$ cat config.mk
export PLATFORM = ihp-sg13g2
export DESIGN_NAME = dma_oam_flat
export DESIGN_NICKNAME = d
export VERILOG_FILES = /design/src/rtl/dma_oam_if.sv /design/src/rtl/dma_oam.sv /design/src/flat_wrapper.sv
export SDC_FILE = /design/constraint.sdc
export NUM_CORES = 1
export LEC_CHECK = 0
export ABC_AREA = 1
export BUFFER_PORTS_ARGS = -buffer_cell sg13g2_buf_2
export CAP_MARGIN = 20
export CORE_MARGIN = 25
export CORE_UTILIZATION = 50
export CTS_CLUSTER_SIZE = 5
export DETAILED_ROUTE_END_ITERATION = 10
export MAX_ROUTING_LAYER = Metal4
export PLACE_DENSITY = 0.74
export SETUP_SLACK_MARGIN = 0.02
export SLEW_MARGIN = 20
export SYNTH_ARGS = -nofsm -noshare
export SYNTH_HDL_FRONTEND = slang
export SYNTH_SLANG_ARGS = --single-unit
$ cat constraint.sdc
create_clock -name clk -period 1.65 [get_ports clk]
set_input_delay 0.33 -clock clk [delete_from_list [all_inputs] [get_ports clk]]
set_output_delay 0.33 -clock clk [all_outputs]
set_load 0.005 [all_outputs]
$ cat src/rtl/dma_oam_if.sv
`default_nettype none
// ============================================================================
// Module   : dma_oam_if
// Brief    : Trigger and memory-bus handshake signals of the OAM DMA engine.
// Revision : 1.0 - initial release
// ============================================================================
interface dma_oam_if;
    logic        trig;
    logic [7:0]  trigpage;
    logic        halt;
    logic [15:0] dmaaddr;
    logic [7:0]  dmawdata;
    logic        dmawr;
    logic        dmareq;
    logic        dmaack;
    logic [7:0]  memrdata;
    logic        dmadone;
    logic        busy;

    // Engine side: receives the trigger and bus responses, drives the bus.
    modport master (
        input  trig, trigpage, dmaack, memrdata,
        output halt, dmaaddr, dmawdata, dmawr, dmareq, dmadone, busy
    );

    // CPU/memory side: issues the trigger and answers bus requests.
    modport slave (
        output trig, trigpage, dmaack, memrdata,
        input  halt, dmaaddr, dmawdata, dmawr, dmareq, dmadone, busy
    );
endinterface
`default_nettype wire

$ cat src/rtl/dma_oam.sv
`default_nettype none
// ============================================================================
// Module   : dma_oam
// Brief    : Sprite DMA engine. Copies one 256-byte page to a fixed write
//            address as 512 alternating read/write bus accesses while holding
//            the CPU off the bus.
// Revision : 1.0 - initial release
// ============================================================================
module dma_oam #(
    parameter logic [15:0] DESTADDR = 16'h2004,
    parameter int          SETTLE   = 1
) (
    input  logic       clk,
    input  logic       rst,
    dma_oam_if.master  bus
);

    typedef enum logic [2:0] {
        S_IDLE   = 3'd0,
        S_SETTLE = 3'd1,
        S_RD     = 3'd2,
        S_RGAP   = 3'd3,
        S_WR     = 3'd4,
        S_WGAP   = 3'd5
    } state_t;

    localparam int CW = (SETTLE > 1) ? $clog2(SETTLE) : 1;
    localparam logic [CW-1:0] C_SETTLE_LAST = CW'((SETTLE > 0) ? SETTLE - 1 : 0);

    state_t          r_state, w_state;
    logic [7:0]      r_page,  w_page;
    logic [7:0]      r_idx,   w_idx;
    logic [CW-1:0]   r_cnt,   w_cnt;
    logic [7:0]      r_dbuf,  w_dbuf;
    logic            r_halt,  w_halt;
    logic            r_busy,  w_busy;
    logic            r_req,   w_req;
    logic            r_wr,    w_wr;
    logic [15:0]     r_addr,  w_addr;
    logic [7:0]      r_wdata, w_wdata;
    logic            r_done,  w_done;

    // Every output is a flop; the next-state logic below precomputes the
    // value each output takes on entry to the following state.
    always_ff @(posedge clk) begin
        if (rst) begin
            r_state <= S_IDLE;
            r_page  <= 8'h00;
            r_idx   <= 8'h00;
            r_cnt   <= '0;
            r_dbuf  <= 8'h00;
            r_halt  <= 1'b0;
            r_busy  <= 1'b0;
            r_req   <= 1'b0;
            r_wr    <= 1'b0;
            r_addr  <= 16'h0000;
            r_wdata <= 8'h00;
            r_done  <= 1'b0;
        end else begin
            r_state <= w_state;
            r_page  <= w_page;
            r_idx   <= w_idx;
            r_cnt   <= w_cnt;
            r_dbuf  <= w_dbuf;
            r_halt  <= w_halt;
            r_busy  <= w_busy;
            r_req   <= w_req;
            r_wr    <= w_wr;
            r_addr  <= w_addr;
            r_wdata <= w_wdata;
            r_done  <= w_done;
        end
    end

    // Next-state and next-output logic; acks are only looked at in RD/WR,
    // and trig only in IDLE, so stray strobes elsewhere fall through.
    always_comb begin
        w_state = r_state;
        w_page  = r_page;
        w_idx   = r_idx;
        w_cnt   = r_cnt;
        w_dbuf  = r_dbuf;
        w_halt  = r_halt;
        w_busy  = r_busy;
        w_req   = r_req;
        w_wr    = r_wr;
        w_addr  = r_addr;
        w_wdata = r_wdata;
        w_done  = 1'b0;

        case (r_state)
            S_IDLE: begin
                if (bus.trig) begin
                    w_page = bus.trigpage;
                    w_idx  = 8'h00;
                    w_cnt  = '0;
                    w_halt = 1'b1;
                    w_busy = 1'b1;
                    if (SETTLE == 0) begin
                        w_state = S_RD;
                        w_req   = 1'b1;
                        w_wr    = 1'b0;
                        w_addr  = {bus.trigpage, 8'h00};
                    end else begin
                        w_state = S_SETTLE;
                    end
                end
            end
            S_SETTLE: begin
                if (r_cnt == C_SETTLE_LAST) begin
                    w_state = S_RD;
                    w_req   = 1'b1;
                    w_wr    = 1'b0;
                    w_addr  = {r_page, r_idx};
                end else begin
                    w_cnt = r_cnt + 1'b1;
                end
            end
            S_RD: begin
                if (bus.dmaack) begin
                    w_dbuf  = bus.memrdata;
                    w_req   = 1'b0;
                    w_done  = 1'b1;
                    w_state = S_RGAP;
                end
            end
            S_RGAP: begin
                // The slave reacts to a rising request, so one low cycle
                // separates the read from the write.
                w_state = S_WR;
                w_req   = 1'b1;
                w_wr    = 1'b1;
                w_addr  = DESTADDR;
                w_wdata = r_dbuf;
            end
            S_WR: begin
                if (bus.dmaack) begin
                    w_req   = 1'b0;
                    w_done  = 1'b1;
                    w_state = S_WGAP;
                end
            end
            S_WGAP: begin
                if (r_idx == 8'hFF) begin
                    w_state = S_IDLE;
                    w_halt  = 1'b0;
                    w_busy  = 1'b0;
                end else begin
                    // Index wraps within the page; never carries into it.
                    w_idx   = r_idx + 8'd1;
                    w_state = S_RD;
                    w_req   = 1'b1;
                    w_wr    = 1'b0;
                    w_addr  = {r_page, r_idx + 8'd1};
                end
            end
            default: begin
                w_state = S_IDLE;
            end
        endcase
    end

    assign bus.halt     = r_halt;
    assign bus.busy     = r_busy;
    assign bus.dmareq   = r_req;
    assign bus.dmawr    = r_wr;
    assign bus.dmaaddr  = r_addr;
    assign bus.dmawdata = r_wdata;
    assign bus.dmadone  = r_done;

endmodule
`default_nettype wire

$ cat src/flat_wrapper.sv
// flat-port wrapper written by rule: the top's interface ports become plain ports
module dma_oam_flat 
#(
    parameter logic [15:0] DESTADDR = 16'h2004,
    parameter int          SETTLE   = 1
)
  (clk, rst, bus_trig, bus_trigpage, bus_dmaack, bus_memrdata, bus_halt, bus_dmaaddr, bus_dmawdata, bus_dmawr, bus_dmareq, bus_dmadone, bus_busy);
  dma_oam_if bus_i ();
  input  logic clk;
  input  logic rst;
  input wire logic [$bits(bus_i.trig)-1:0] bus_trig;
  input wire logic [$bits(bus_i.trigpage)-1:0] bus_trigpage;
  input wire logic [$bits(bus_i.dmaack)-1:0] bus_dmaack;
  input wire logic [$bits(bus_i.memrdata)-1:0] bus_memrdata;
  output wire logic [$bits(bus_i.halt)-1:0] bus_halt;
  output wire logic [$bits(bus_i.dmaaddr)-1:0] bus_dmaaddr;
  output wire logic [$bits(bus_i.dmawdata)-1:0] bus_dmawdata;
  output wire logic [$bits(bus_i.dmawr)-1:0] bus_dmawr;
  output wire logic [$bits(bus_i.dmareq)-1:0] bus_dmareq;
  output wire logic [$bits(bus_i.dmadone)-1:0] bus_dmadone;
  output wire logic [$bits(bus_i.busy)-1:0] bus_busy;
  assign bus_i.trig = bus_trig;
  assign bus_i.trigpage = bus_trigpage;
  assign bus_i.dmaack = bus_dmaack;
  assign bus_i.memrdata = bus_memrdata;
  assign bus_halt = bus_i.halt;
  assign bus_dmaaddr = bus_i.dmaaddr;
  assign bus_dmawdata = bus_i.dmawdata;
  assign bus_dmawr = bus_i.dmawr;
  assign bus_dmareq = bus_i.dmareq;
  assign bus_dmadone = bus_i.dmadone;
  assign bus_busy = bus_i.busy;
  dma_oam #(.DESTADDR(DESTADDR), .SETTLE(SETTLE)) u_core (.clk(clk), .rst(rst), .bus(bus_i));
endmodule
==> results of run 1 <==
-- layout make-up --
type,count,share of cell area (%)
repair buffers,68,10.2
tie cells,55,6.83
multi-input cells,202,30.3
inverters,44,4.19
clock inverters,1,0.0932
clock buffers,9,2.24
flip-flops and latches,55,46.1
-- per-layer routing --
layer   vias up  share of wire (%)  global-route usage [%]
Metal5        -                  0                       -
Metal4        0               0.97                  0.0839
Metal3       18                 46                    8.99
Metal2      953                 53                    13.0
Metal1     1243                  -                       -
-- sequential cells by signal (all words and copies together), names as in the netlist --
register	cells
u_core.r_idx	8
u_core.r_state	3
u_core.bus.halt	1
u_core.r_dbuf	8
u_core.bus.dmawdata	8
u_core.bus.dmaaddr	16
u_core.bus.dmawr	1
u_core.bus.dmareq	1
u_core.r_page	8
u_core.bus.dmadone	1
-- logic make-up (layout without fill, tap and decap cells) --
logic type / Yosys count / after routing / synth area share [%]
flops: 55 / 55 / 55.4
simple gates: 131 / 131 / 23.0
other cells: 1 / 55 / 0.149
buf+inv: 61 / 122 / 8.09
compound gates: 71 / 71 / 13.4
-- synthesized netlist by cell type (all sizes together) --
cell / count
dfrbpq: 55
a21oi: 45
nand2: 45
inv: 44
nor2: 37
nand3: 26
o21ai: 25
buf: 17
nor3: 10
nor2b: 8
and2: 2
nand2b: 2
a21o: 1
nand4: 1
tiehi: 1
-- final timing paths --
path,from,slack [ns],cells past startpoint,endpoint
setup / recovery,u_core.r_idx[0]$_SDFFE_PP0P_,0.28,10,u_core.bus.dmaaddr[8]$_SDFFE_PP0P_
hold / removal,rst,0.27,2,u_core.bus.dmawr$_SDFFE_PP0P_
hold reg to reg,u_core.r_page[1]$_SDFFE_PP0P_,0.29,2,u_core.r_page[1]$_SDFFE_PP0P_
setup reg to reg,u_core.r_idx[0]$_SDFFE_PP0P_,0.28,10,u_core.bus.dmaaddr[8]$_SDFFE_PP0P_
-- power by group --
part           total (W)  internal, W  switching (W)
Sequential       0.00222      0.00214      0.0000778
Combinational   0.000696     0.000295       0.000401
Clock           0.000473     0.000203       0.000270
Total            0.00339      0.00264       0.000749
-- critical path: stages, from the launching register on --
cell	delay (ns)
dfrbpq_1	0.24
nand2_2	0.08
nor3_2	0.14
nand3_1	0.18
nor2b_2	0.09
nand3_1	0.14
nand2_2	0.15
buf_8	0.12
nand2_1	0.04
nand2_1	0.04
nor2_2	0.03
-- through the flow --
| step | utilization (%) | total power (W) | instances | setup WS, ns |
|---|---|---|---|---|
| 2_1_floorplan | - | 0.00270 | 373 | 0.500 |
| 3_3_place_gp | 61.7 | 0.00295 | 424 | 0.365 |
| 3_5_place_dp | 61.7 | 0.00296 | 424 | 0.324 |
| 4_1_cts | 63.1 | 0.00343 | 434 | 0.305 |
| 5_1_grt | 63.1 | 0.00359 | 434 | 0.140 |
| 6_report | 63.1 | 0.00339 | 434 | 0.285 |
==> metrics, run 1 <==
setup bufs post-CTS=0; Worst-Skew Late Latency=between 0.2 and 0.25 ns; H-tree depth=3; Routed WL=approximately 8300 um; fin area=~5800 um2; NumNets Final=~460; Overall Global Routing Usage=under 10%; sequential area share after synthesis=a little under three fifths; Final Critical Period=approximately 1.4 ns; Die W=around 150 um; first-pass GRT wire length=~13000 um; pin count of the biggest net entering global routing=9; Area contributors post-synth=dfrbpq_1, a21oi_1, nand2_1, nand3_1, nor2_1; fillcell total=between 500 and 600; Leakage=234 nW; max-cap violations=0; clk sink count=55; VDD IR max=4.22 mV; Netlist cell types=24; Worst EP required=roughly 1.8 ns; Max Clock Skew=about 0.0043 ns; Rows=25; HP Class=primary input to flip-flop; CP endpoint kind=flip-flop; ANT cells=0; most area-hungry cell type in the Yosys netlist=dfrbpq_1; Max Fclk=~730 MHz; share of cells above drive strength 1=18.4%; cells after synthesis=319; crit share post-route=just over 80%; clock buffer depth=2; Crit Path Max Fanout=8; RSZ-0062 raised after global routing=no; placed cell areas=5710 um2; mapped cell area=roughly 4900 um2; Die Height=~150 um; Slew Viols, Final=0; Num CTS Buffers=9; status=complete, no violations; CP Class=flip-flop to flip-flop; DRT iter0 DRCs=around 120; clk slew on worst S/H paths=about 0.050 ns; routed wl Metal4=between 80 and 90 um; Residual DRC=0; Slew @ Worst Pin=approximately 0.31 ns; leading cell types in the layout, fill and taps excluded=dfrbpq_1, tiehi, buf_2; routability congestion estimate=about 0.61; area of the multi-input gates=about 1800 um2; top cell type's share of synthesized area=a little under three fifths; n_taps=0; Die ar.=~22000 um2; Startpoint Class=flip-flop; final setup vio count=0; CTS-repair resized insts=0; Setup TNS Final=0 ns; routed len/inst=19.2 um; relative slew slack=roughly 90%; Avg Cell Area, Syn=approximately 15 um2; Routed Metal2 length=around 4400 um; final hold vios=0; CTS tree=built; root buffer cell=buf_4; register area=between 2000 and 3000 um2; initial antenna violation count=0; synth-to-layout area growth=20.1%; hpwl dp=6690 um; Post-DRT Antenna Nets=0; Syn. warnings=1; Buffers on Ports=48; Metal3 routed WL=3850 um; vias per cell=between 5 and 6; max-fanout violation count=0; I/O pin total=49; Power Dens Cells=a little under 600 nW/um2; smallest hold slack=approximately 0.27 ns; drt pass-1 iters=4; vias in the first global route=2307; DR vias=between 2000 and 2500; core area=9250 um2; final global-route overflow total=0; post-synthesis register bit count=55; Starting Density=between 50% and 60%; CP Data Arrival Time=1.49 ns; hold buffers post-CTS=0
Power figures use the tool's default switching activity.
==> run 2, diff against run 1 <==
--- a/config.mk
+++ b/config.mk
@@ -13,7 +13,7 @@
 export CTS_CLUSTER_SIZE = 5
 export DETAILED_ROUTE_END_ITERATION = 10
 export MAX_ROUTING_LAYER = Metal4
-export PLACE_DENSITY = 0.74
+export PLACE_DENSITY = 0.77
 export SETUP_SLACK_MARGIN = 0.02
 export SLEW_MARGIN = 20
 export SYNTH_ARGS = -nofsm -noshare
==> constraint.sdc (replaced) <==
create_clock -name clk -period 1.1 [get_ports clk]
set_input_delay 0.22 -clock clk [delete_from_list [all_inputs] [get_ports clk]]
set_output_delay 0.22 -clock clk [all_outputs]
set_load 0.005 [all_outputs]
==> metrics, run 2 (same netlist as run 1, synthesis figures left out) <==
Sw Ratio=23.1% (was 22.1%); CTS tree=built (unchanged); failing checks=setup timing; drt pass-1 iters=4 (unchanged); clock buffer depth=2 (unchanged); Final Critical Period=1.16 ns (was 1.37 ns); ANT cells=0 (unchanged); share of cells above drive strength 1=27.4% (was 18.4%); slowest CP cell=dfrbpq_2 (was dfrbpq_1); Power Dens Cells=841 nW/um2 (was 581 nW/um2); root buffer cell=buf_4 (unchanged); CP Data Arrival Time=1.28 ns (was 1.49 ns); P_sw=0.00126 W (was 0.000749 W); Buffers on Ports=48 (unchanged); Slew @ Worst Pin=0.205 ns (was 0.314 ns); n_taps=0 (unchanged); H-tree depth=3 (unchanged); Overall Global Routing Usage=8.36% (was 7.51%); CP Class=flip-flop to flip-flop (unchanged); Starting Density=52.6% (unchanged); RSZ-0062 raised after global routing=yes (was no); Reg-to-Reg End=u_core.bus.dmaaddr[6]$_SDFFE_PP0P_ (was u_core.bus.dmaaddr[8]$_SDFFE_PP0P_); HP Class=primary input to flip-flop (unchanged); routed len/inst=19.1 um (was 19.2 um); Post-DRT Antenna Nets=0 (unchanged); final hold vios=0 (unchanged); DRT iter0 DRCs=93 (was 121); Worst-Skew Late Latency=0.23 ns (about the same); I/O pin total=49 (unchanged); fin area=6480 um2 (was 5840 um2); Routed WL=9410 um (was 8330 um); first-pass GRT wire length=15000 um (was 13400 um); status=finished, violations left (was complete, no violations); Cell Int Power=0.00419 W (was 0.00264 W); Die Height=149 um (unchanged); combinational share of power=24.3% (was 20.5%); vias in the first global route=2505 (was 2307); hpwl dp=7170 um (was 6690 um); max-cap violations=0 (unchanged); max-fanout violation count=0 (unchanged); routability congestion estimate=0.607 (was 0.614); commonest non-fill, non-tap cell in the layout=buf_2; Crit Path Max Fanout=4 (was 8); Reg2Reg Depth=9 (was 10); leading cell types in the layout, fill and taps excluded=buf_2, tiehi, buf_1 (was dfrbpq_1, tiehi, buf_2); Leakage=206 nW (was 234 nW); delay of the slowest critical-path stage=0.21 ns (was 0.24 ns); Hold Startpoint=rst (unchanged); Num CTS Buffers=9 (unchanged); core area=9250 um2 (unchanged); Setup WS post-layout=-0.0592 ns (was 0.285 ns); NumNets Final=507 (was 455); relative slew slack=91.8% (was 87.5%); vias per cell=4.96 (was 5.10); Max Clock Skew=0.00692 ns (was 0.00431 ns); CP endpoint kind=flip-flop (unchanged); Rows=25 (unchanged); final setup vio count=18 (was 0); Setup TNS Final=-0.524 ns (was 0 ns); Die W=149 um (unchanged); Max Fclk=863 MHz (was 732 MHz); Reg2Reg Setup Slack=-0.06 ns (was 0.28 ns); Clock Power Share=14.5% (was 14.0%); Startpoint Class=flip-flop (unchanged); initial antenna violation count=0 (unchanged); Die ar.=22100 um2 (unchanged); hold path cells=2 (unchanged); RR Startpoint=u_core.r_idx[0]$_SDFFE_PP0P_ (unchanged); Largest register FFs=16 (unchanged); clk slew on worst S/H paths=0.05 ns (about the same); DR vias=2441 (was 2214); Seq pwr share=61.2% (was 65.5%); Worst EP required=1.22 ns (was 1.77 ns); final global-route overflow total=0 (unchanged); Slew Viols, Final=0 (unchanged); synth-to-layout area growth=33.1% (was 20.1%); hold buffers post-CTS=0 (unchanged); pin count of the biggest net entering global routing=9 (unchanged); fillcell total=471 (was 504); VDD IR max=7.99 mV (was 4.22 mV); clk sink count=55 (unchanged); critical path cell sequence=nand3_1 -> nor3_2 -> nand4_1 -> buf_1 -> nor2_2 -> nor2b_2 -> buf_2 -> nand2_2 -> nor2b_1 (was nand2_2 -> nor3_2 -> nand3_1 -> nor2b_2 -> nand3_1 -> nand2_2 -> buf_8 -> nand2_1 -> nand2_1 -> nor2_2); Residual DRC=0 (unchanged); hold endpoint=u_core.bus.dmadone$_SDFF_PP0_ (was u_core.bus.dmawr$_SDFFE_PP0P_); crit share post-route=105% (was 82.7%); placed cell areas=6010 um2 (was 5710 um2)
run 2: changes by cell type in the layout (fill, tap and decap cells not counted), moves of 2 or more:
| cell | before | now |
|---|---|---|
| buf_8 | 1 | 4 |
| nor2_1 | 32 | 24 |
| buf_4 | 9 | 11 |
| buf_2 | 48 | 67 |
| dfrbpq_1 | 55 | 51 |
| nor2_2 | 5 | 13 |
| a21oi_2 | 1 | 6 |
| nand2_1 | 36 | 24 |
| dfrbpq_2 | 0 | 4 |
| a21oi_1 | 44 | 39 |
| nand2_2 | 9 | 21 |
| buf_1 | 19 | 53 |
run 2: worst max path at each step:
stage / slack [ns] / endpoint / from / cells after the start
after floorplan: -0.02 / u_core.bus.dmaaddr[11]$_SDFFE_PP0P_ / u_core.r_idx[1]$_SDFFE_PP0P_ / 11
after global placement: -0.02 / u_core.bus.dmaaddr[2]$_SDFFE_PP0P_ / u_core.r_idx[2]$_SDFFE_PP0P_ / 8
after detailed placement: -0.02 / u_core.r_idx[2]$_SDFFE_PP0P_ / u_core.r_idx[2]$_SDFFE_PP0P_ / 7
after CTS: -0.02 / u_core.bus.dmaaddr[1]$_SDFFE_PP0P_ / u_core.r_idx[2]$_SDFFE_PP0P_ / 10
after global routing: -0.16 / u_core.bus.dmaaddr[1]$_SDFFE_PP0P_ / u_core.r_idx[1]$_SDFFE_PP0P_ / 10
final: -0.06 / u_core.bus.dmaaddr[6]$_SDFFE_PP0P_ / u_core.r_idx[0]$_SDFFE_PP0P_ / 9
run 2: routing by layer:
layer | GRT usage (%) | wire [um] | share of wire (%)
Metal4 | 0.0839 | 217 | 2.3
Metal5 | - | 0 | 0
Metal2 | 15.8 | 5290 | 56
Metal3 | 9.01 | 3900 | 41
run 2: cell type report:
cell class | instances | area (um2) | area share, %
Sequential cell | 55 | 2700 | 41.7
Multi-Input combinational cell | 202 | 1880 | 29.0
Timing Repair Buffer | 120 | 1070 | 16.5
Tie cell | 55 | 399 | 6.16
Inverter | 44 | 245 | 3.78
Clock buffer | 15 | 174 | 2.69
Clock inverter | 1 | 5.44 | 0.0840
run 2: what timing repair did:
item                                    in CTS  in global routing
setup buffers                               14                  5
resized for setup                           13                 31
endpoints found under the setup margin      24                 42
pin swaps                                    4                 10
hold endpoints to repair                     0                  0
run 2: critical path, delay by kind of cell, from the launching register on:
| family | cells | cell delay (ns) |
|---|---|---|
| flops | 1 | 0.21 |
| simple gates | 7 | 0.63 |
| buf+inv | 2 | 0.20 |
run 2: power by group through the flow:
| stage | clock [W] | sequential, W | combinational [W] |
|---|---|---|---|
| 4_1_cts | 0.000814 | 0.00333 | 0.00121 |
| 3_3_place_gp | 0 | 0.00336 | 0.00113 |
| 3_5_place_dp | 0 | 0.00337 | 0.00117 |
| 5_1_grt | 0.000901 | 0.00336 | 0.00148 |
| 6_report | 0.000791 | 0.00333 | 0.00132 |
| 2_1_floorplan | 0 | 0.00336 | 0.000687 |
run 2: stage by stage:
step / util (%) / total power (W) / hold WS [ns] / setup slack (ns) / instances
global placement: 65.0 / 0.00449 / 0.277 / -0.0154 / 460
CTS: 68.5 / 0.00536 / 0.118 / -0.0197 / 489
floorplan: - / 0.00405 / 0.266 / -0.0215 / 373
global route: 70.0 / 0.00574 / 0.103 / -0.158 / 492
finish: 70.0 / 0.00545 / 0.125 / -0.0592 / 492
detailed placement: 65.0 / 0.00453 / 0.281 / -0.0224 / 460
==> run 3, diff against run 2 <==
--- a/config.mk
+++ b/config.mk
@@ -14,6 +14,7 @@
 export DETAILED_ROUTE_END_ITERATION = 10
 export MAX_ROUTING_LAYER = Metal4
 export PLACE_DENSITY = 0.77
+export RECOVER_POWER = 50
 export SETUP_SLACK_MARGIN = 0.02
 export SLEW_MARGIN = 20
 export SYNTH_ARGS = -nofsm -noshare
==> metrics, run 3 (same netlist as run 1, synthesis figures left out) <==
status=finished, violations left (unchanged); failing checks=setup timing (unchanged); Die W=149 um (unchanged); Metal3 Resource Use GR=9.01% (unchanged); Rows=25 (unchanged); clk sink count=55 (unchanged); routability congestion estimate=0.607 (unchanged); Overall Global Routing Usage=8.36% (unchanged); pin count of the biggest net entering global routing=9 (unchanged); crit share post-route=105% (about the same); Die Height=149 um (unchanged); clock buffer depth=2 (unchanged); vias per cell=4.97 (was 4.96); Slew Viols, Final=0 (unchanged); Setup WS post-layout=-0.0603 ns (was -0.0592 ns); global route hottest layer=Metal2 (unchanged); H-tree depth=3 (unchanged); clk slew on worst S/H paths=0.05 ns (about the same); area of the multi-input gates=1880 um2 (unchanged); Max Fclk=862 MHz (was 863 MHz); Largest register FFs=16 (unchanged); Residual DRC=0 (unchanged); fillcell total=487 (was 471); root buffer cell=buf_4 (unchanged); fin cells=492 (unchanged); Max Clock Skew=0.00843 ns (was 0.00692 ns); Num CTS Buffers=9 (unchanged); final global-route overflow total=0 (unchanged); CP endpoint kind=flip-flop (unchanged); VDD IR max=6.21 mV (was 7.99 mV); commonest non-fill, non-tap cell in the layout=buf_1 (was buf_2); critical path cell sequence=nand3_1 -> nor3_2 -> nand4_1 -> buf_1 -> nor2_2 -> nor2b_2 -> buf_2 -> nand2_2 -> nor2b_1 (unchanged); n_taps=0 (unchanged); hold buffers post-CTS=0 (unchanged); HP Class=primary input to flip-flop (unchanged); Die ar.=22100 um2 (unchanged); Worst-Skew Late Latency=0.24 ns (was 0.23 ns); slowest CP cell=dfrbpq_2 (unchanged); CP Data Arrival Time=1.28 ns (about the same); delay of the slowest critical-path stage=0.21 ns (about the same); Startpoint Class=flip-flop (unchanged); relative slew slack=91.8% (about the same); setup slack at placement=-0.0224 ns (unchanged); core area=9250 um2 (unchanged); drt pass-1 iters=4 (unchanged); smallest hold slack=0.124 ns (was 0.125 ns); Slew @ Worst Pin=0.205 ns (about the same); DRT iter0 DRCs=85 (was 93); synth-to-layout area growth=32.3% (was 33.1%); Worst EP required=1.22 ns (about the same); DR vias=2445 (was 2441); fin area=6440 um2 (was 6480 um2); ANT cells=0 (unchanged); NumNets Final=507 (unchanged); Final Critical Period=1.16 ns (about the same); routing usage on Metal4=0.0839% (unchanged); Placed Instances=460 (unchanged); initial antenna violation count=0 (unchanged); Routed WL=9390 um (was 9410 um); I/O pin total=49 (unchanged); RSZ-0062 raised after global routing=yes (unchanged); final setup vio count=17 (was 18); Leakage=205 nW (was 206 nW); placed cell areas=6010 um2 (unchanged); final hold vios=0 (unchanged); Starting Density=52.6% (unchanged); share of cells above drive strength 1=22.6% (was 27.4%); Metal2 GRT Util=15.8% (unchanged); hpwl dp=7170 um (unchanged); first-pass GRT wire length=15000 um (unchanged); max-fanout violation count=0 (unchanged); routed len/inst=19.1 um (about the same); Crit Path Max Fanout=4 (unchanged); Post-DRT Antenna Nets=0 (unchanged); vias in the first global route=2505 (unchanged); Power Dens Cells=840 nW/um2 (was 841 nW/um2); Buffers on Ports=48 (unchanged); max-cap violations=0 (unchanged); CTS tree=built (unchanged); register area=2700 um2 (unchanged); CP Class=flip-flop to flip-flop (unchanged); leading cell types in the layout, fill and taps excluded=buf_1, tiehi, dfrbpq_1 (was buf_2, tiehi, buf_1)
run 3: changes by cell type in the layout (fill, tap and decap cells not counted):
| cell | previous run | this run |
|---|---|---|
| buf_2 | 67 | 43 |
| buf_1 | 53 | 77 |
run 3: worst max-delay path, delay by kind of cell (launching register included):
family	cells	cell delay (ns)
flops	1	0.21
simple gates	7	0.63
buf+inv	2	0.20
run 3: metal layers:
| metal | wire [um] | share of wire (%) |
|---|---|---|
| Metal4 | 234 | 2.5 |
| Metal2 | 5250 | 56 |
| Metal3 | 3900 | 42 |
| Metal5 | 0 | 0 |
run 3: final timing paths:
check                                      from                                 end  slack, ns  depth (start not counted)
setup / recovery   u_core.r_idx[0]$_SDFFE_PP0P_  u_core.bus.dmaaddr[6]$_SDFFE_PP0P_      -0.06                          9
hold / removal                              rst       u_core.bus.dmadone$_SDFF_PP0_       0.12                          2
hold reg to reg   u_core.r_dbuf[7]$_SDFFE_PP0P_       u_core.r_dbuf[7]$_SDFFE_PP0P_       0.29                          2
setup reg to reg   u_core.r_idx[0]$_SDFFE_PP0P_  u_core.bus.dmaaddr[6]$_SDFFE_PP0P_      -0.06                          9
run 3: layout make-up:
cell class              instances  share of cell area [%]
flip-flops and latches         55                    42.0
multi-input cells             202                    29.2
repair buffers                120                    16.0
tie cells                      55                    6.20
inverters                      44                    3.81
clock buffers                  15                    2.71
clock inverters                 1                  0.0846
run 3: stage by stage:
step	power (W)	TNS [ns]	utilization [%]
6_report	0.00541	-0.516	69.5
3_5_place_dp	0.00453	-0.137	65.0
2_1_floorplan	0.00405	-0.111	-
3_3_place_gp	0.00449	-0.0482	65.0
4_1_cts	0.00536	-0.0820	68.5
5_1_grt	0.00570	-3.27	69.5
run 3: timing repair:
| item | in CTS | in global routing |
|---|---|---|
| endpoints found under the setup margin | 24 | 42 |
| setup buffers | 14 | 5 |
| resized for setup | 13 | 31 |
| pin swaps | 4 | 10 |
run 3: where the power goes:
group / total, W / switching (W) / internal (W)
combinational: 0.00128 / 0.000713 / 0.000570
sequential: 0.00333 / 0.000112 / 0.00322
clock: 0.000795 / 0.000429 / 0.000366
total: 0.00541 / 0.00125 / 0.00415
